$ cat config.mk
export PLATFORM = ihp-sg13g2
export DESIGN_NAME = cla_adder_pipe
export DESIGN_NICKNAME = d
export VERILOG_FILES = /design/src/rtl/cla_adder_pipe.sv
export SDC_FILE = /design/constraint.sdc
export NUM_CORES = 1
export LEC_CHECK = 0
export ABC_AREA = 1
export CELL_PAD_IN_SITES_DETAIL_PLACEMENT = 0
export CELL_PAD_IN_SITES_GLOBAL_PLACEMENT = 1
export CORE_UTILIZATION = 52
export CTS_CLUSTER_SIZE = 4
export DETAILED_ROUTE_END_ITERATION = 8
export DONT_BUFFER_PORTS = 1
export PLACE_DENSITY_LB_ADDON = 0.25
export REMOVE_ABC_BUFFERS = 1
export SKIP_LAST_GASP = 1
export SLEW_MARGIN = 20
export SYNTH_ARGS = -nofsm -noshare
export SYNTH_HDL_FRONTEND = slang
export SYNTH_SLANG_ARGS = --single-unit
export TNS_END_PERCENT = 50
$ cat constraint.sdc
create_clock -name clk -period 1.51 [get_ports clk]
set_input_delay 0.0755 -clock clk [delete_from_list [all_inputs] [get_ports clk]]
set_output_delay 0.0755 -clock clk [all_outputs]
set_load 0.02 [all_outputs]
$ cat src/rtl/cla_adder_pipe.sv
// cla_adder_pipe: parametrised, pipelined carry-lookahead adder/subtractor.
// Built from GROUP-bit lookahead blocks and a second-level group carry network.
// Operands enter through a valid/ready handshake and leave on a valid/ready
// handshake after STAGES register stages.
// Optional feature macro: CLA_STICKY_OVF_EN (sticky signed-overflow flag).
//
// Handshake: a transfer happens on a rising edge where valid && ready.
// The producer holds its payload stable while valid is high and ready is low.
// ready may depend on out_ready and the stage valids, never on in_valid.
module cla_adder_pipe #(
    parameter int WIDTH  = 8,
    parameter int GROUP  = 4,
    parameter int STAGES = 2
) (
    input  logic             clk,
    input  logic             rst_n,
    input  logic             in_valid,
    output logic             in_ready,
    input  logic [WIDTH-1:0] a,
    input  logic [WIDTH-1:0] b,
    input  logic             cin,
    input  logic             sub,
    output logic             out_valid,
    input  logic             out_ready,
    output logic [WIDTH-1:0] sum,
    output logic             cout,
    output logic             ovf,
    output logic             ovf_sticky,
    input  logic             ovf_clr
);

    localparam int NG = WIDTH / GROUP;

    // Group generate: G = g[n-1] | p[n-1]g[n-2] | ... | p[n-1]..p[1]g[0].
    function automatic logic [NG-1:0] grp_gen(input logic [WIDTH-1:0] p,
                                              input logic [WIDTH-1:0] g);
        logic [NG-1:0] r;
        logic          t;
        r = '0;
        for (int j = 0; j < NG; j++) begin
            for (int k = 0; k < GROUP; k++) begin
                t = g[j*GROUP+k];
                for (int m = k + 1; m < GROUP; m++) t = t & p[j*GROUP+m];
                r[j] = r[j] | t;
            end
        end
        return r;
    endfunction

    // Group propagate: AND of all bit propagates in the group.
    function automatic logic [NG-1:0] grp_prop(input logic [WIDTH-1:0] p);
        logic [NG-1:0] r;
        r = '0;
        for (int j = 0; j < NG; j++) r[j] = &p[j*GROUP +: GROUP];
        return r;
    endfunction

    // Second-level lookahead: carry into every group, plus the final carry out.
    function automatic logic [NG:0] grp_carry(input logic [NG-1:0] gg,
                                              input logic [NG-1:0] gp,
                                              input logic          c0);
        logic [NG:0] r;
        logic        t;
        logic        acc;
        r    = '0;
        r[0] = c0;
        for (int j = 1; j <= NG; j++) begin
            t = c0;
            for (int i = 0; i < j; i++) t = t & gp[i];
            acc = t;
            for (int i = 0; i < j; i++) begin
                t = gg[i];
                for (int m = i + 1; m < j; m++) t = t & gp[m];
                acc = acc | t;
            end
            r[j] = acc;
        end
        return r;
    endfunction

    // In-group lookahead from each group carry; bit WIDTH is the carry out.
    function automatic logic [WIDTH:0] bit_carry(input logic [WIDTH-1:0] p,
                                                 input logic [WIDTH-1:0] g,
                                                 input logic [NG:0]      gc);
        logic [WIDTH:0] r;
        logic           t;
        logic           acc;
        r        = '0;
        r[WIDTH] = gc[NG];
        for (int j = 0; j < NG; j++) begin
            r[j*GROUP] = gc[j];
            for (int k = 1; k < GROUP; k++) begin
                t = gc[j];
                for (int m = 0; m < k; m++) t = t & p[j*GROUP+m];
                acc = t;
                for (int m = 0; m < k; m++) begin
                    t = g[j*GROUP+m];
                    for (int q = m + 1; q < k; q++) t = t & p[j*GROUP+q];
                    acc = acc | t;
                end
                r[j*GROUP+k] = acc;
            end
        end
        return r;
    endfunction

    // Front-end operand conditioning (shared by every stage partitioning).
    logic [WIDTH-1:0] b_eff;
    logic             c0_in;
    logic [WIDTH-1:0] p_in;
    logic [WIDTH-1:0] g_in;

    assign b_eff = sub ? ~b : b;
    assign c0_in = sub ? 1'b1 : cin;
    assign p_in  = a ^ b_eff;
    assign g_in  = a & b_eff;

    // Pipeline control: a stage loads when it is empty or everything downstream moves.
    logic [STAGES-1:0] vld;
    logic [STAGES-1:0] load;

    for (genvar k = 0; k < STAGES; k++) begin : g_load
        assign load[k] = out_ready | ~(&vld[STAGES-1:k]);
    end

    assign in_ready  = load[0];
    assign out_valid = vld[STAGES-1];

    // Stage valid bits shift forward whenever the receiving stage loads.
    always_ff @(posedge clk or negedge rst_n) begin
        if (!rst_n) begin
            vld <= '0;
        end else begin
            if (load[0]) vld[0] <= in_valid;
            for (int k = 1; k < STAGES; k++) begin
                if (load[k]) vld[k] <= vld[k-1];
            end
        end
    end

    logic [WIDTH-1:0] sum_r;
    logic             cout_r;
    logic             ovf_r;

    if (STAGES == 1) begin : g_s1
        logic [NG:0]    gc;
        logic [WIDTH:0] cr;
        assign gc = grp_carry(grp_gen(p_in, g_in), grp_prop(p_in), c0_in);
        assign cr = bit_carry(p_in, g_in, gc);

        // Single stage: full add computed from the inputs, only the result registered.
        always_ff @(posedge clk or negedge rst_n) begin
            if (!rst_n) begin
                sum_r  <= '0;
                cout_r <= 1'b0;
                ovf_r  <= 1'b0;
            end else if (load[0]) begin
                sum_r  <= p_in ^ cr[WIDTH-1:0];
                cout_r <= cr[WIDTH];
                ovf_r  <= cr[WIDTH] ^ cr[WIDTH-1];
            end
        end
    end else begin : g_multi
        logic [WIDTH-1:0] s1_p;
        logic [WIDTH-1:0] s1_g;
        logic [NG-1:0]    s1_gg;
        logic [NG-1:0]    s1_gp;
        logic             s1_c0;
        logic             s1_amsb;

        // Stage 1: bit and group generate/propagate, MSB of a and carry-in.
        always_ff @(posedge clk or negedge rst_n) begin
            if (!rst_n) begin
                s1_p    <= '0;
                s1_g    <= '0;
                s1_gg   <= '0;
                s1_gp   <= '0;
                s1_c0   <= 1'b0;
                s1_amsb <= 1'b0;
            end else if (load[0]) begin
                s1_p    <= p_in;
                s1_g    <= g_in;
                s1_gg   <= grp_gen(p_in, g_in);
                s1_gp   <= grp_prop(p_in);
                s1_c0   <= c0_in;
                s1_amsb <= a[WIDTH-1];
            end
        end

        logic [WIDTH-1:0] f_p;
        logic [WIDTH-1:0] f_g;
        logic [NG:0]      f_gc;
        logic             f_amsb;

        if (STAGES == 3) begin : g_s3
            logic [WIDTH-1:0] s2_p;
            logic [WIDTH-1:0] s2_g;
            logic [NG:0]      s2_gc;
            logic             s2_amsb;

            // Stage 2: resolve and register the group carries.
            always_ff @(posedge clk or negedge rst_n) begin
                if (!rst_n) begin
                    s2_p    <= '0;
                    s2_g    <= '0;
                    s2_gc   <= '0;
                    s2_amsb <= 1'b0;
                end else if (load[1]) begin
                    s2_p    <= s1_p;
                    s2_g    <= s1_g;
                    s2_gc   <= grp_carry(s1_gg, s1_gp, s1_c0);
                    s2_amsb <= s1_amsb;
                end
            end

            assign f_p    = s2_p;
            assign f_g    = s2_g;
            assign f_gc   = s2_gc;
            assign f_amsb = s2_amsb;
        end else begin : g_s2
            assign f_p    = s1_p;
            assign f_g    = s1_g;
            assign f_gc   = grp_carry(s1_gg, s1_gp, s1_c0);
            assign f_amsb = s1_amsb;
        end

        logic [WIDTH:0]   f_cr;
        logic [WIDTH-1:0] f_sum;
        logic             f_bmsb;
        assign f_cr   = bit_carry(f_p, f_g, f_gc);
        assign f_sum  = f_p ^ f_cr[WIDTH-1:0];
        // b_eff MSB recovered from p and a; operands of equal sign giving a
        // result of the other sign is the same as carry-in(MSB) ^ carry-out.
        assign f_bmsb = f_p[WIDTH-1] ^ f_amsb;

        // Final stage: sum, carry out and signed overflow.
        always_ff @(posedge clk or negedge rst_n) begin
            if (!rst_n) begin
                sum_r  <= '0;
                cout_r <= 1'b0;
                ovf_r  <= 1'b0;
            end else if (load[STAGES-1]) begin
                sum_r  <= f_sum;
                cout_r <= f_cr[WIDTH];
                ovf_r  <= (f_amsb ~^ f_bmsb) & (f_sum[WIDTH-1] ^ f_amsb);
            end
        end
    end

    assign sum  = sum_r;
    assign cout = cout_r;
    assign ovf  = ovf_r;

`ifdef CLA_STICKY_OVF_EN
    logic sticky_r;

    // Sticky overflow: set by an emitted overflowing result, set beats clear.
    always_ff @(posedge clk or negedge rst_n) begin
        if (!rst_n) begin
            sticky_r <= 1'b0;
        end else if (out_valid && out_ready && ovf_r) begin
            sticky_r <= 1'b1;
        end else if (ovf_clr) begin
            sticky_r <= 1'b0;
        end
    end

    assign ovf_sticky = sticky_r;
`else
    logic unused_ovf_clr;
    assign unused_ovf_clr = ovf_clr;
    assign ovf_sticky     = 1'b0;
`endif

endmodule

$ cat ihp-sg13g2_excerpts/config.mk
# Excerpt of ihp-sg13g2/config.mk
# A value set with ?= is a default, which the design's own settings replace.
export DONT_USE_CELLS += \
sg13g2_lgcp_1 \
sg13g2_sighold \
sg13g2_slgcp_1 \
sg13g2_dfrbp_2
export IO_PLACER_V ?= Metal2
export IO_PLACER_H ?= Metal3
export CORE_MARGIN ?= 17.5
export PLACE_DENSITY ?= 0.65
export MIN_ROUTING_LAYER    ?= Metal2
export MAX_ROUTING_LAYER    ?= Metal5
$ cat ihp-sg13g2_excerpts/tech.lef
# Excerpt of ihp-sg13g2/lef/sg13g2_tech.lef
LAYER Metal2
  TYPE ROUTING ;
  DIRECTION VERTICAL ;
  PITCH 0.48 ;
  WIDTH 0.20 ;
END Metal2
LAYER Metal3
  TYPE ROUTING ;
  DIRECTION HORIZONTAL ;
  PITCH 0.42 ;
  WIDTH 0.20 ;
END Metal3
LAYER Metal4
  TYPE ROUTING ;
  DIRECTION VERTICAL ;
  PITCH 0.48 ;
  WIDTH 0.20 ;
END Metal4
LAYER Metal5
  TYPE ROUTING ;
  DIRECTION HORIZONTAL ;
  PITCH 0.42 ;
  WIDTH 0.20 ;
END Metal5
# Excerpt of ihp-sg13g2/lef/sg13g2_stdcell.lef
SITE CoreSite
  CLASS CORE ;
  SIZE 0.48 BY 3.78 ;
END CoreSite
$ cat ihp-sg13g2_excerpts/setRC.tcl
# Excerpt of ihp-sg13g2/setRC.tcl
# Resistance in kohm and capacitance in pF, per um of wire. Final timing uses extracted values instead.
set_layer_rc -layer Metal2 -resistance 2.53519E-03 -capacitance 1.69121E-04
set_layer_rc -layer Metal3 -resistance 1.54329E-03 -capacitance 1.82832E-04
set_layer_rc -layer Metal4 -resistance 6.31424E-04 -capacitance 1.66454E-04
set_layer_rc -layer Metal5 -resistance 6.84051E-04 -capacitance 8.57431E-05
set_wire_rc -signal -resistance 2.07259E-03 -capacitance 1.73072E-04
set_wire_rc -clock -resistance 2.48603E-03 -capacitance 1.44812E-04
$ cat ihp-sg13g2_excerpts/cells.lib
/* An excerpt, not the whole library; the values are those that the flow read. Cells: for some kinds
   of gate, the type with the most instances after synthesis (run 1). Some cells of the worst setup
   path after layout (run 1) are included. Delay tables are given for some arcs of that path, cut to
   the rows and columns near its slews and loads. Other cells, attributes and tables are omitted. */
/* ihp-sg13g2/lib/sg13g2_stdcell_typ_1p20V_25C.lib */
library (sg13g2_stdcell_typ_1p20V_25C) {
  delay_model : table_lookup;
  capacitive_load_unit (1,pf);
  leakage_power_unit : "1pW";
  time_unit : "1ns";
  voltage_unit : "1V";
  nom_temperature : 25;
  nom_voltage : 1.2;
  operating_conditions (sg13g2_stdcell_typ_1p20V_25C) {
    process : 1;
    temperature : 25;
    voltage : 1.2;
  }
  lu_table_template (TIMING_DELAY_7x7ds1) {
    variable_1 : input_net_transition;
    variable_2 : total_output_net_capacitance;
  }
  cell (sg13g2_buf_1) {
    area : 7.2576;
    pin (X) {
      direction : "output";
      function : "A";
      timing () {
        related_pin : "A";
        timing_sense : positive_unate;
        timing_type : combinational;
        cell_fall (TIMING_DELAY_7x7ds1) {
          index_1 ("0.0186, 0.0966, 0.174");
          index_2 ("0.001, 0.0234, 0.039, 0.0648");
          values ( \
            "0.0526983, 0.107891, 0.142774, 0.200168", \
            "0.0854813, 0.142136, 0.177085, 0.234525", \
            "0.105421, 0.163464, 0.198522, 0.256115" \
          );
        }
      }
    }
    pin (A) {
      direction : "input";
      capacitance : 0.00226339;
    }
  }
  cell (sg13g2_dfrbpq_1) {
    area : 48.9888;
    cell_leakage_power : 510.516;
    pin (Q) {
      direction : "output";
      function : "IQ";
      timing () {
        related_pin : "CLK";
        timing_sense : non_unate;
        timing_type : rising_edge;
        cell_rise (TIMING_DELAY_7x7ds1) {
          index_1 ("0.0186, 0.0966, 0.174");
          index_2 ("0.0234, 0.039");
          values ( \
            "0.221556, 0.264872", \
            "0.259702, 0.303134", \
            "0.28525, 0.328671" \
          );
        }
      }
    }
    pin (CLK) {
      direction : "input";
      capacitance : 0.00276968;
    }
    pin (D) {
      direction : "input";
      capacitance : 0.00141962;
    }
    pin (RESET_B) {
      direction : "input";
      capacitance : 0.00508666;
    }
    ff (IQ,IQN) {
      clear : "RESET_B'";
      clocked_on : "CLK";
      next_state : "D";
    }
  }
  cell (sg13g2_inv_4) {
    area : 10.8864;
    pin (Y) {
      direction : "output";
      function : "!(A)";
      timing () {
        related_pin : "A";
        timing_sense : negative_unate;
        timing_type : combinational;
        cell_fall (TIMING_DELAY_7x7ds1) {
          index_1 ("0.0966, 0.174, 0.3294");
          index_2 ("0.001, 0.0936, 0.156");
          values ( \
            "0.0319803, 0.117677, 0.155566", \
            "0.0399339, 0.151627, 0.196367", \
            "0.0498548, 0.202455, 0.260076" \
          );
        }
      }
    }
    pin (A) {
      direction : "input";
      capacitance : 0.0112211;
    }
  }
  cell (sg13g2_inv_8) {
    area : 18.144;
    pin (Y) {
      direction : "output";
      function : "!(A)";
      timing () {
        related_pin : "A";
        timing_sense : negative_unate;
        timing_type : combinational;
        cell_fall (TIMING_DELAY_7x7ds1) {
          index_1 ("0.174, 0.3294, 0.6408");
          index_2 ("0.001, 0.1872, 0.312");
          values ( \
            "0.0387197, 0.151832, 0.196554", \
            "0.0482215, 0.202612, 0.260273", \
            "0.0610033, 0.277622, 0.355669" \
          );
        }
      }
    }
    pin (A) {
      direction : "input";
      capacitance : 0.0224507;
    }
  }
  cell (sg13g2_nand2_1) {
    area : 7.2576;
    cell_leakage_power : 81.2456;
    pin (Y) {
      direction : "output";
      function : "!(A*B)";
    }
    pin (A) {
      direction : "input";
      capacitance : 0.00288593;
    }
    pin (B) {
      direction : "input";
      capacitance : 0.00297812;
    }
  }
  cell (sg13g2_nor2_1) {
    area : 7.2576;
    cell_leakage_power : 82.9235;
    pin (Y) {
      direction : "output";
      function : "!(A+B)";
    }
    pin (A) {
      direction : "input";
      capacitance : 0.00304068;
    }
    pin (B) {
      direction : "input";
      capacitance : 0.00291906;
    }
  }
  cell (sg13g2_nor2_2) {
    area : 10.8864;
    pin (Y) {
      direction : "output";
      function : "!(A+B)";
      timing () {
        related_pin : "B";
        timing_sense : negative_unate;
        timing_type : combinational;
        cell_rise (TIMING_DELAY_7x7ds1) {
          index_1 ("0.0186, 0.0966, 0.174");
          index_2 ("0.039, 0.0648");
          values ( \
            "0.144975, 0.219761", \
            "0.179925, 0.255235", \
            "0.212425, 0.289809" \
          );
        }
      }
    }
    pin (A) {
      direction : "input";
      capacitance : 0.00580332;
    }
    pin (B) {
      direction : "input";
      capacitance : 0.00560432;
    }
  }
  cell (sg13g2_nor2b_2) {
    area : 12.7008;
    pin (Y) {
      direction : "output";
      function : "!(A+!B_N)";
      timing () {
        related_pin : "B_N";
        timing_sense : positive_unate;
        timing_type : combinational;
        cell_rise (TIMING_DELAY_7x7ds1) {
          index_1 ("0.0966, 0.174, 0.3294");
          index_2 ("0.001, 0.0468, 0.078");
          values ( \
            "0.116584, 0.252127, 0.34221", \
            "0.14183, 0.278166, 0.368214", \
            "0.178896, 0.316831, 0.406917" \
          );
        }
      }
    }
    pin (A) {
      direction : "input";
      capacitance : 0.00567165;
    }
    pin (B_N) {
      direction : "input";
      capacitance : 0.00268047;
    }
  }
}
* Word level (Yosys, flattened, before mapping) *
Index checks and enable logic that the tools add are counted.

storage, ports and cells
  flip-flop bits (word level) = 33
  input bits = 23
  output and inout port bits = 13
  word-level logic and storage cells = 76

cells by class
  multiplexer cells = 2
  bitwise operators = 60
  reductions and logical operators = 3

operators by type and width
  kind                 count
  1-bit AND            28
  1-bit bitwise OR     23
  8-bit XOR            2
  8-bit AND            1
  8-bit two-way mux    1
  8-bit NOT            1
  4-bit AND reduction  2
  1-bit NOT            2
  2-bit AND reduction  1
  1-bit XOR            2
  1-bit two-way mux    1
  1-bit bitwise XNOR   1

* Depth between registers and ports, before layout *
Gate-level depths: netlist (run 1).

  depth in word-level cells = 11
  depth in mapped cells = 11
  depth with buffers taken out = 11

* Worst setup path before layout (run 1) *
No wires, ideal clock.

  kind = register -> register
  from = reg vld[1]
  to = reg g_multi.s1_p[0], in the netlist g_multi.f_p[0]
  arrival time = 0.835 ns
  path slack = 0.548 ns
  stages on the path, launching flop included = 8
  buffers on the path = 2
  clock period less this slack = 0.962 ns
  cell sequence = dfrbpq_1 nor2b_2 buf_8 inv_8 nor2_2 inv_4 buf_8 o21ai_1

between the ends
  word-level cells in the longest chain between the ends = 3

RTL lines
  item                              RTL line  source
  start: declaration                119       logic [STAGES-1:0] vld;
  start signal: indexed assignment  136       if (load[k]) vld[k] <= vld[k-1];
  2-bit AND reduction               123       assign load[k] = out_ready | ~(&vld[STAGES-1:k]);
  1-bit NOT                         123
  1-bit bitwise OR                  123
  named net in_ready                18        output logic in_ready,
  end signal: assignment            181       s1_p <= p_in;
  end: declaration                  164       logic [WIDTH-1:0] s1_p;

The timed path passes the listed nets, and every way through them passes these cells.
A chain may end at the register's enable or synchronous reset.

* Worst setup path in the final report (run 1) *
  from = reg vld[1]
  to = out in_ready

between the ends
  word-level cells in the longest chain between the ends = 3

RTL lines
  item                 RTL line
  2-bit AND reduction  123
  1-bit NOT            123
  1-bit bitwise OR     123
  end: declaration     18

Every way passes these cells.

* Cells and area after synthesis (run 1), for the excerpt's cell types *
cells by type
  cell                           count  area of all instances (µm²)
  nand2_1                        37     268.5
  dfrbpq_1                       32     1567.6
  nor2_1                         19     137.9
  buf_1                          2      14.5
  inv_8                          1      18.1
  nor2b_2                        1      12.7
  inv_4                          1      10.9
  nor2_2                         1      10.9
  types not in the excerpt (15)  87     923.5
  total                          181    2964.7

* Cell delays on the worst setup path of the routed design (run 1) *
Loads are pin plus wire capacitance. Wire resistance can move a delay away from a plain table lookup.

start of the path
  kind = register -> output
  launch clock arrival = 0.2165 ns

arcs
  cell      arc     transitions  wire delay to the input (ns)  slew at the input (ns)  output load (pF)  cell delay (ns)  arrival at the output (ns)
  dfrbpq_1  CLK->Q  rise->rise   0.0000                        0.0354                  0.0267            0.2386           0.4551
  nor2b_2   B_N->Y  rise->rise   0.0001                        0.1140                  0.0430            0.2461           0.7013
  inv_8     A->Y    rise->fall   0.0009                        0.1893                  0.0312            0.0586           0.7608
  nor2_2    B->Y    fall->rise   0.0003                        0.0422                  0.0406            0.1597           0.9207
  inv_4     A->Y    rise->fall   0.0007                        0.1803                  0.0296            0.0750           0.9964
  buf_1     A->X    fall->fall   0.0004                        0.0543                  0.0255            0.1282           1.1249
  buf_1     A->X    fall->fall   0.0002                        0.0851                  0.0222            0.1338           1.2589

at the end point
  arrival time = 1.2592 ns
  data required time = 1.4345 ns
  path slack = 0.1753 ns

==> flow_metrics.env, run 1 <==
export IMPL_synth_area_um2=2965
export IMPL_cts_tree="built"
export IMPL_avgSynthCellArea_um2=16.38
export IMPL_ys_flop_type="dfrbpq_1"
export IMPL_cts_max_path_buffers=2
export IMPL_slew_headroom=0.9065
export IMPL_totalWireLength_um=4725
export IMPL_fin_util=0.5989
export IMPL_fmax_ghz=0.7492
export IMPL_core_um2=5378
export IMPL_dp_hpwl_um=3416
export IMPL_yosys_warnings=1
export IMPL_fin_nets=231
export IMPL_die_x_um=110.5
export IMPL_hold_end="g_multi.s1_c0$_DFFE_PN0P_"
export IMPL_cp_data_arrival_time_ps=1260
export IMPL_end_kind="output port"
export IMPL_required_ps=1430
export IMPL_slowest_stage="nor2b_2"
export IMPL_rows=19
export IMPL_n_fill_cell=297
export IMPL_cts_sinks=32
export IMPL_cts_htree_levels=3
export IMPL_dr_pass1_iters=4
export IMPL_ys_seq_elements=32
export IMPL_yosysMostFrequentCell="nand2_1"
export IMPL_synth_common_cells="nand2_1, dfrbpq_1, nor2_1, o21ai_1, a21oi_1"
export IMPL_gp_congestion=0.5085
export IMPL_wl_metal2_um=2349
export IMPL_timing_final_crit_share=0.8839
export IMPL_final_layout_size_suffix_gt1_frac=0.07282
export IMPL_hold_class="input port to flip-flop"
export IMPL_power_density_nw_per_um2=651.3
export IMPL_grt_pass1_vias=1294
export IMPL_antenna_found_initial=0
export IMPL_area_growth_syn_to_layout_pct=8.629
export IMPL_synthMuxAreaShare=0.006120
export IMPL_synth_xor_area_share=0.07834
export IMPL_whs_ps=5.079
export IMPL_wire_per_inst_um=22.94
export IMPL_via_per_inst=5.854
export IMPL_skew_ps=4.846
export IMPL_drv_fanout=0
export IMPL_cts_root_buffer="buf_4"
export IMPL_finalSetupTns_ps=0
export IMPL_num_antenna_cells=0
export IMPL_critical_path_class="flip-flop to output port"
export IMPL_reg2reg_to="g_multi.f_p[1]$_DFFE_PN0P_"
export IMPL_synth_area_top_cells="dfrbpq_1, nand2_1, xor2_1"
export IMPL_wl_metal4_um=13
export IMPL_grt_overflow=0
export IMPL_die_h_um=110.5
export IMPL_cp_start_kind="flip-flop"
export IMPL_yosysUniqueCellTypes=23
export IMPL_grt_max_degree=33
export IMPL_drv_cap=0
export IMPL_reg2reg_from="vld[1]$_DFFE_PN0P_"
export IMPL_slew_viol_final=0
export IMPL_start_util=0.5513
export IMPL_drt_iter0_markers=22
export IMPL_crit_fanout=8
export IMPL_hold_depth=2
export IMPL_rsz0062_at_grt="no"
export IMPL_run_status="completed"
export IMPL_vias=1206
export IMPL_drt_antenna_violating_nets=0
export IMPL_worstRegToRegCells=6
export IMPL_cpPeakStageDelay_ps=250
export IMPL_synth_comb_area_leader="simple AND/OR/NAND/NOR gates"
export IMPL_track_usage=0.05733
export IMPL_grt_pass1_wl_um=7531
export IMPL_tightest_slew_ps=234.3
export IMPL_ir_worst_vdd_mv=7.884
export IMPL_leakagePower_uw=0.1498
export IMPL_setup_violations=0
export IMPL_seq_area_um2=1568
export IMPL_numCtsBuffers=9
export IMPL_synth_cells=181
export IMPL_clock_latency_ps=220
export IMPL_synth_simple_area_share=0.1928
export IMPL_clkTransAtPathRegs_ps=40
export IMPL_io_pins=36
export IMPL_multiInputGateArea_um2=1158
export IMPL_io_buffers=0
export IMPL_taps=0
export IMPL_path_common_cell="buf_1"
export IMPL_min_period_ps=1335
export IMPL_crit_chain="nor2b_2, inv_8, nor2_2, inv_4, buf_1, buf_1"
export IMPL_post_cts_resized=0
export IMPL_synth_top_area_frac=0.5288
export IMPL_final_hold_viol_count=0
export IMPL_synth_compound_area_share=0.1132
export IMPL_yosysSeqAreaShare=0.5288
export IMPL_regToRegSetupSlack_ps=310
export IMPL_yosys_area_top_type="dfrbpq_1"
export IMPL_hp_start="sub"
export IMPL_drc=0
export IMPL_die_area_um2=12210
export IMPL_wl_metal3_um=2362
## sequential cells by signal, indices dropped and copies added, names as in the netlist
register / flops
g_multi.s1_gp: 2
ovf: 1
g_multi.f_amsb: 1
vld: 2
g_multi.f_p: 8
g_multi.s1_c0: 1
sum: 8
g_multi.f_g: 6
g_multi.s1_gg: 2
cout: 1
## how the worst max path moves through the flow
stage / startpoint / slack, ps / endpoint / depth (start not counted)
floorplan: vld[1]$_DFFE_PN0P_ / 250 / g_multi.f_p[4]$_DFFE_PN0P_ / 5
global placement: vld[1]$_DFFE_PN0P_ / 340 / g_multi.f_p[1]$_DFFE_PN0P_ / 6
detailed placement: vld[1]$_DFFE_PN0P_ / 310 / g_multi.f_p[1]$_DFFE_PN0P_ / 6
CTS: vld[1]$_DFFE_PN0P_ / 150 / in_ready / 6
global route: vld[1]$_DFFE_PN0P_ / 50 / in_ready / 6
finish: vld[1]$_DFFE_PN0P_ / 180 / in_ready / 6
## report_power, final
group / internal [uW] / total [uW] / switching (uW)
logic: 116 / 259 / 143
clock network: 217 / 405 / 188
registers: 1330 / 1430 / 107
total: 1660 / 2100 / 438
## critical path, delay by kind of cell, from the launching register on
kind / cells / cell delay [ps]
and+or+nand+nor: 2 / 410
DFF: 1 / 240
buffers and inverters: 4 / 400
## cell usage in the layout, fill, tap and decap left out, types with 2 or more instances in the layout
cell type | netlist | final
a21oi_1 | 16 | 16
a21o_1 | 2 | 2
dfrbpq_1 | 32 | 32
nor3_1 | 2 | 2
xnor2_1 | 5 | 5
inv_1 | 13 | 13
nand2_1 | 37 | 37
xor2_1 | 11 | 11
dlygate4sd3_1 | 0 | 10
buf_4 | 0 | 9
buf_1 | 2 | 13
o21ai_1 | 17 | 17
nand2b_1 | 5 | 5
nor2_1 | 19 | 19
nand3_1 | 5 | 5
nand2_2 | 2 | 2
## per-stage QoR
| step | total power (uW) | cell area (um^2) | setup WS (ps) | std cells |
|---|---|---|---|---|
| after floorplan | 1611 | 2832 | 249.4 | 174 |
| after global placement | 1668 | 2890 | 343.5 | 182 |
| after detailed placement | 1679 | 2890 | 308.6 | 182 |
| after CTS | 2110 | 3184 | 146.6 | 201 |
| after global routing | 2206 | 3221 | 46.13 | 206 |
| final | 2098 | 3221 | 175.3 | 206 |
## layout make-up
type | instances | area share
inverter | 15 | 0.03099
clock buffer | 9 | 0.04056
tie | 1 | 0.002254
multi-input combinational | 126 | 0.3594
sequential | 32 | 0.4868
timing repair buffer | 23 | 0.08000
## what timing repair did
| item | in CTS | in global routing |
|---|---|---|
| setup buffers | 0 | 0 |
| hold buffers | 10 | 0 |
| endpoints found under the hold margin | 41 | 0 |
## cells by family after synthesis
| family | Yosys count |
|---|---|
| compound gates | 36 |
| other cells | 1 |
| flops | 32 |
| xor+xnor | 16 |
| simple gates | 73 |
| buf+inv | 22 |
| mux | 1 |
## routing by layer
metal,vias to the layer above,part of all wire,global-route usage
Metal5,-,0,0
Metal2,545,0.50,0.1364
Metal3,5,0.50,0.09753
Metal1,656,-,-
Metal4,0,0.0028,0
No activity file was read; power rests on OpenSTA's default activity.
==> run 2, diff against run 1 <==
--- a/config.mk
+++ b/config.mk
@@ -10,2 +10,3 @@
 export CELL_PAD_IN_SITES_GLOBAL_PLACEMENT = 1
+export CORE_MARGIN = 25
 export CORE_UTILIZATION = 52
==> constraint.sdc (replaced) <==
create_clock -name clk -period 1.51 [get_ports clk]
set_input_delay 0.151 -clock clk [delete_from_list [all_inputs] [get_ports clk]]
set_output_delay 0.151 -clock clk [all_outputs]
set_load 0.02 [all_outputs]
==> flow_metrics.env, run 2 (synthesis results as in run 1) <==
export IMPL_dr_pass1_iters=3
export IMPL_fmax_ghz=0.7502
export IMPL_skew_ps=3.974
export IMPL_metal3_usage=0.08100
export IMPL_area_growth_syn_to_layout_pct=1.652
export IMPL_core_um2=5378
export IMPL_required_ps=1360
export IMPL_placedCellCount=181
export IMPL_grt_pass1_wl_um=7488
export IMPL_fin_nets=215
export IMPL_cts_max_path_buffers=2
export IMPL_clock_latency_ps=220
export IMPL_cts_tree="built"
export IMPL_timing_final_crit_share=0.8828
export IMPL_final_hold_viol_count=0
export IMPL_cts_root_buffer="buf_4"
export IMPL_whs_ps=28.56
export IMPL_rsz0062_at_grt="no"
export IMPL_n_fill_cell=310
export IMPL_run_status="completed"
export IMPL_io_pins=36
export IMPL_vias=1127
export IMPL_antenna_found_initial=0
export IMPL_die_h_um=125.5
export IMPL_seq_area_um2=1568
export IMPL_slew_viol_final=0
export IMPL_crit_fanout=8
export IMPL_totalWireLength_um=4716
export IMPL_cp_data_arrival_time_ps=1180
export IMPL_wire_per_inst_um=24.82
export IMPL_cts_setup_buffers=0
export IMPL_final_layout_size_suffix_gt1_frac=0.07895
export IMPL_grt_overflow=0
export IMPL_setup_violations=0
export IMPL_cts_htree_levels=3
export IMPL_fin_cells=190
export IMPL_power_density_nw_per_um2=684.4
export IMPL_drt_antenna_violating_nets=0
export IMPL_rows=19
export IMPL_min_period_ps=1333
export IMPL_critical_path_class="flip-flop to output port"
export IMPL_top_usage_layer="Metal2"
export IMPL_grt_pass1_vias=1208
export IMPL_grt_max_degree=33
export IMPL_hold_class="input port to asynchronous set/reset pin"
export IMPL_tightest_slew_ps=193.8
export IMPL_multiInputGateArea_um2=1158
export IMPL_num_antenna_cells=0
export IMPL_cts_sinks=32
export IMPL_end_kind="output port"
export IMPL_io_buffers=0
export IMPL_post_cts_resized=0
export IMPL_drt_iter0_markers=50
export IMPL_grtUsagemetal2=0.09800
export IMPL_gp_congestion=0.5203
export IMPL_drv_fanout=0
export IMPL_finalSetupTns_ps=0
export IMPL_fin_ws_ps=177.0
export IMPL_via_per_inst=5.932
export IMPL_drc=0
export IMPL_leakagePower_uw=0.1593
export IMPL_ir_worst_vdd_mv=9.372
export IMPL_numCtsBuffers=9
export IMPL_start_util=0.5513
export IMPL_clkTransAtPathRegs_ps=40
export IMPL_slew_headroom=0.9227
export IMPL_drv_cap=0
export IMPL_final_common_cell="nand2_1"
export IMPL_track_usage=0.04437
export IMPL_fin_util=0.5604
export IMPL_die_area_um2=15750
export IMPL_cts_hold_buf=0
export IMPL_mostFrequentLayoutCells="nand2_1, dfrbpq_1, nor2_1"
export IMPL_die_x_um=125.5
export IMPL_place_ws_ps=241.4
export IMPL_taps=0
export IMPL_cp_start_kind="flip-flop"
export IMPL_dp_hpwl_um=3720
export IMPL_grt_use_metal4=0
-- run 2: changes by cell type in the layout (fill, tap and decap cells not counted), sizes merged --
cell / change
dlygate4sd3: -10
buf: -6
-- run 2: final timing paths --
| path | startpoint | to | slack [ps] | cells past startpoint |
|---|---|---|---|---|
| min in group clk | in_valid | vld[0]$_DFFE_PN0P_ | 30 | 1 |
| worst max-delay path | vld[1]$_DFFE_PN0P_ | in_ready | 180 | 5 |
| worst min-delay path | rst_n | g_multi.f_p[2]$_DFFE_PN0P_ | 30 | 0 |
| worst max register to register | vld[1]$_DFFE_PN0P_ | g_multi.f_g[2]$_DFFE_PN0P_ | 240 | 7 |
| max in group asynchronous | rst_n | g_multi.f_p[7]$_DFFE_PN0P_ | 1450 | 0 |
| worst min register to register | g_multi.f_g[1]$_DFFE_PN0P_ | g_multi.f_g[1]$_DFFE_PN0P_ | 290 | 2 |
-- run 2: report_power, final --
group          internal, uW  total, uW  switching (uW)
combinational          99.5        229             129
sequential             1330       1440             110
clock                   217        397             180
total                  1640       2060             418
-- run 2: area by class of cell --
class | count | share of cell area
Clock buffer | 9 | 0.04335
Inverter | 15 | 0.03311
Multi-Input combinational cell | 126 | 0.3841
Sequential cell | 32 | 0.5202
Tie cell | 1 | 0.002408
Timing Repair Buffer | 7 | 0.01686
-- run 2: per-layer routing --
metal | share of wire | vias to the layer above | wire length [um]
Metal1 | - | 620 | -
Metal2 | 0.48 | 498 | 2260
Metal3 | 0.52 | 9 | 2432
Metal4 | 0.0049 | 0 | 23
Metal5 | 0 | - | 0
-- run 2: stage by stage --
stage | instance area (um^2) | total power, uW
final | 3014 | 2063
after global routing | 3014 | 2168
after CTS | 3014 | 2082
after detailed placement | 2883 | 1684
after global placement | 2883 | 1671
after floorplan | 2832 | 1611
-- run 2: critical path, stage by stage (launching register included) --
cell and delay (ps):
dfrbpq_1 240, nor2b_2 250, inv_8 60, nor2_2 170, inv_4 80, buf_1 170
==> run 3, diff against run 2 <==
Settings changed: ABC_AREA 1 to 0.
==> flow_metrics.env, run 3 <==
export IMPL_run_status="completed"
export IMPL_mostFrequentLayoutCells="dfrbpq_1, a21oi_1, o21ai_1"
export IMPL_min_period_ps=1272
export IMPL_vias=1329
export IMPL_synth_area_top_cells="dfrbpq_1, xnor2_1, a21oi_1"
export IMPL_ys_seq_elements=32
export IMPL_wl_metal3_um=2624
export IMPL_totalWireLength_um=5330
export IMPL_ys_flop_type="dfrbpq_1"
export IMPL_drv_cap=0
export IMPL_io_buffers=0
export IMPL_reg2reg_from="vld[1]$_DFFE_PN0P_"
export IMPL_setup_violations=0
export IMPL_switching_share=0.2040
export IMPL_via_per_inst=6.239
export IMPL_die_x_um=129.1
export IMPL_clkTransAtPathRegs_ps=40
export IMPL_drc=0
export IMPL_cpPeakStageDelay_ps=250
export IMPL_synth_cells=204
export IMPL_p_switching_uw=433.7
export IMPL_core_um2=5915
export IMPL_end_kind="output port"
export IMPL_slew_headroom=0.9117
export IMPL_grt_pass1_wl_um=8438
export IMPL_tightest_slew_ps=221.4
export IMPL_io_pins=36
export IMPL_synth_area_um2=3250
export IMPL_wl_metal4_um=47
export IMPL_crit_path_end="in_ready"
export IMPL_leakagePower_uw=0.1692
export IMPL_cts_hold_buf=0
export IMPL_ir_worst_vdd_mv=3.154
export IMPL_cts_sinks=32
export IMPL_grt_max_degree=33
export IMPL_num_antenna_cells=0
export IMPL_finalSetupTns_ps=0
export IMPL_crit_path_start="vld[1]$_DFFE_PN0P_"
export IMPL_power_density_nw_per_um2=630.9
export IMPL_slew_viol_final=0
export IMPL_grt_pass1_vias=1391
export IMPL_drv_fanout=0
export IMPL_wire_per_inst_um=25.02
export IMPL_internal_power_uw=1692
export IMPL_drt_antenna_violating_nets=0
export IMPL_final_layout_size_suffix_gt1_frac=0.04225
export IMPL_numCtsBuffers=9
export IMPL_drt_iter0_markers=39
export IMPL_skew_ps=1.564
export IMPL_die_area_um2=16650
export IMPL_regToRegSetupSlack_ps=280
export IMPL_gp_congestion=0.5138
export IMPL_synth_common_cells="dfrbpq_1, a21oi_1, o21ai_1, xnor2_1, nor2_1"
export IMPL_yosys_area_top_type="dfrbpq_1"
export IMPL_rsz0062_at_grt="no"
export IMPL_cts_max_path_buffers=2
export IMPL_die_h_um=129.1
export IMPL_critical_path_class="flip-flop to output port"
export IMPL_crit_chain="nor2b_1, and2_1, inv_1, buf_1"
export IMPL_yosys_warnings=1
export IMPL_cts_root_buffer="buf_4"
export IMPL_synth_top_area_frac=0.4824
export IMPL_post_cts_resized=0
export IMPL_rows=20
export IMPL_final_common_cell="dfrbpq_1"
export IMPL_yosysMostFrequentCell="dfrbpq_1"
export IMPL_yosysSeqAreaShare=0.4824
export IMPL_final_hold_viol_count=0
export IMPL_start_util=0.5494
export IMPL_timing_final_crit_share=0.8424
export IMPL_wl_metal2_um=2658
export IMPL_taps=0
export IMPL_track_usage=0.04615
export IMPL_cts_tree="built"
export IMPL_combPwrFrac=0.123
export IMPL_yosysUniqueCellTypes=23
export IMPL_pwr_share_clk=0.186
export IMPL_cts_htree_levels=3
export IMPL_cp_data_arrival_time_ps=1120
export IMPL_crit_fanout=8
export IMPL_cts_setup_buffers=0
export IMPL_hold_class="input port to asynchronous set/reset pin"
export IMPL_fin_nets=238
export IMPL_reg2reg_to="g_multi.s1_gp[0]$_DFFE_PN0P_"
export IMPL_seqPwrFrac=0.690
export IMPL_cp_start_kind="flip-flop"
export IMPL_fmax_ghz=0.7861
export IMPL_avgSynthCellArea_um2=15.93
export IMPL_grt_overflow=0
export IMPL_area_growth_syn_to_layout_pct=3.685
export IMPL_slowest_stage="dfrbpq_1"
export IMPL_clock_latency_ps=210
export IMPL_worstRegToRegCells=7
export IMPL_dp_hpwl_um=4116
export IMPL_whs_ps=39.90
export IMPL_required_ps=1360
export IMPL_antenna_found_initial=0
export IMPL_dr_pass1_iters=4
[run 3: through the flow]
stage	instance area (um^2)	setup slack, ps	cells	power (uW)	util
2_1_floorplan	3181	7.380	196	1670	-
3_3_place_gp	3239	305.4	204	1734	0.5475
3_5_place_dp	3239	294.6	204	1748	0.5475
4_1_cts	3369	214.4	213	2147	0.5696
5_1_grt	3369	128.1	213	2233	0.5696
6_report	3369	237.9	213	2126	0.5696
[run 3: worst min path at each step]
stage | cells past startpoint | slack, ps | end | from
finish | 0 | 40 | vld[1]$_DFFE_PN0P_ | rst_n
global route | 0 | 30 | sum[2]$_DFFE_PN0P_ | rst_n
CTS | 0 | 40 | sum[2]$_DFFE_PN0P_ | rst_n
detailed placement | 0 | 260 | sum[2]$_DFFE_PN0P_ | rst_n
global placement | 1 | 250 | vld[0]$_DFFE_PN0P_ | in_valid
floorplan | 0 | 250 | cout$_DFFE_PN0P_ | rst_n
[run 3: layer usage]
layer | track usage | up-vias | share of wire
Metal1 | - | 725 | -
Metal2 | 0.1078 | 596 | 0.50
Metal3 | 0.07985 | 8 | 0.49
Metal4 | 0 | 0 | 0.0088
Metal5 | 0 | - | 0
[run 3: kinds of logic after synthesis]
group / after synthesis / share of synthesized area
buf+inv: 21 / 0.04299
xor+xnor: 32 / 0.1429
compound gates: 57 / 0.1697
mux: 1 / 0.005584
flops: 32 / 0.4824
other cells: 1 / 0.002233
simple gates: 60 / 0.1541
[run 3: layout make-up]
type / count / area (um^2)
fill: 349 / 2546
sequential: 32 / 1568
multi-input combinational: 150 / 1535
clock buffer: 9 / 130.6
inverter: 13 / 70.76
timing repair buffer: 8 / 58.06
tie: 1 / 7.258
[run 3: power groups by stage]
stage | Sequential, uW | Combinational [uW] | Clock [uW]
after global placement | 1480 | 254 | 0
after global routing | 1490 | 301 | 442
final | 1470 | 262 | 396
after CTS | 1480 | 265 | 406
after detailed placement | 1490 | 262 | 0
after floorplan | 1450 | 217 | 0
[run 3: worst max-delay path, delay by kind of cell, from the launching register on]
kind | cells | cell delay (ps)
AND/OR/NAND/NOR | 2 | 310
flip-flops | 1 | 250
buffers and inverters | 2 | 350
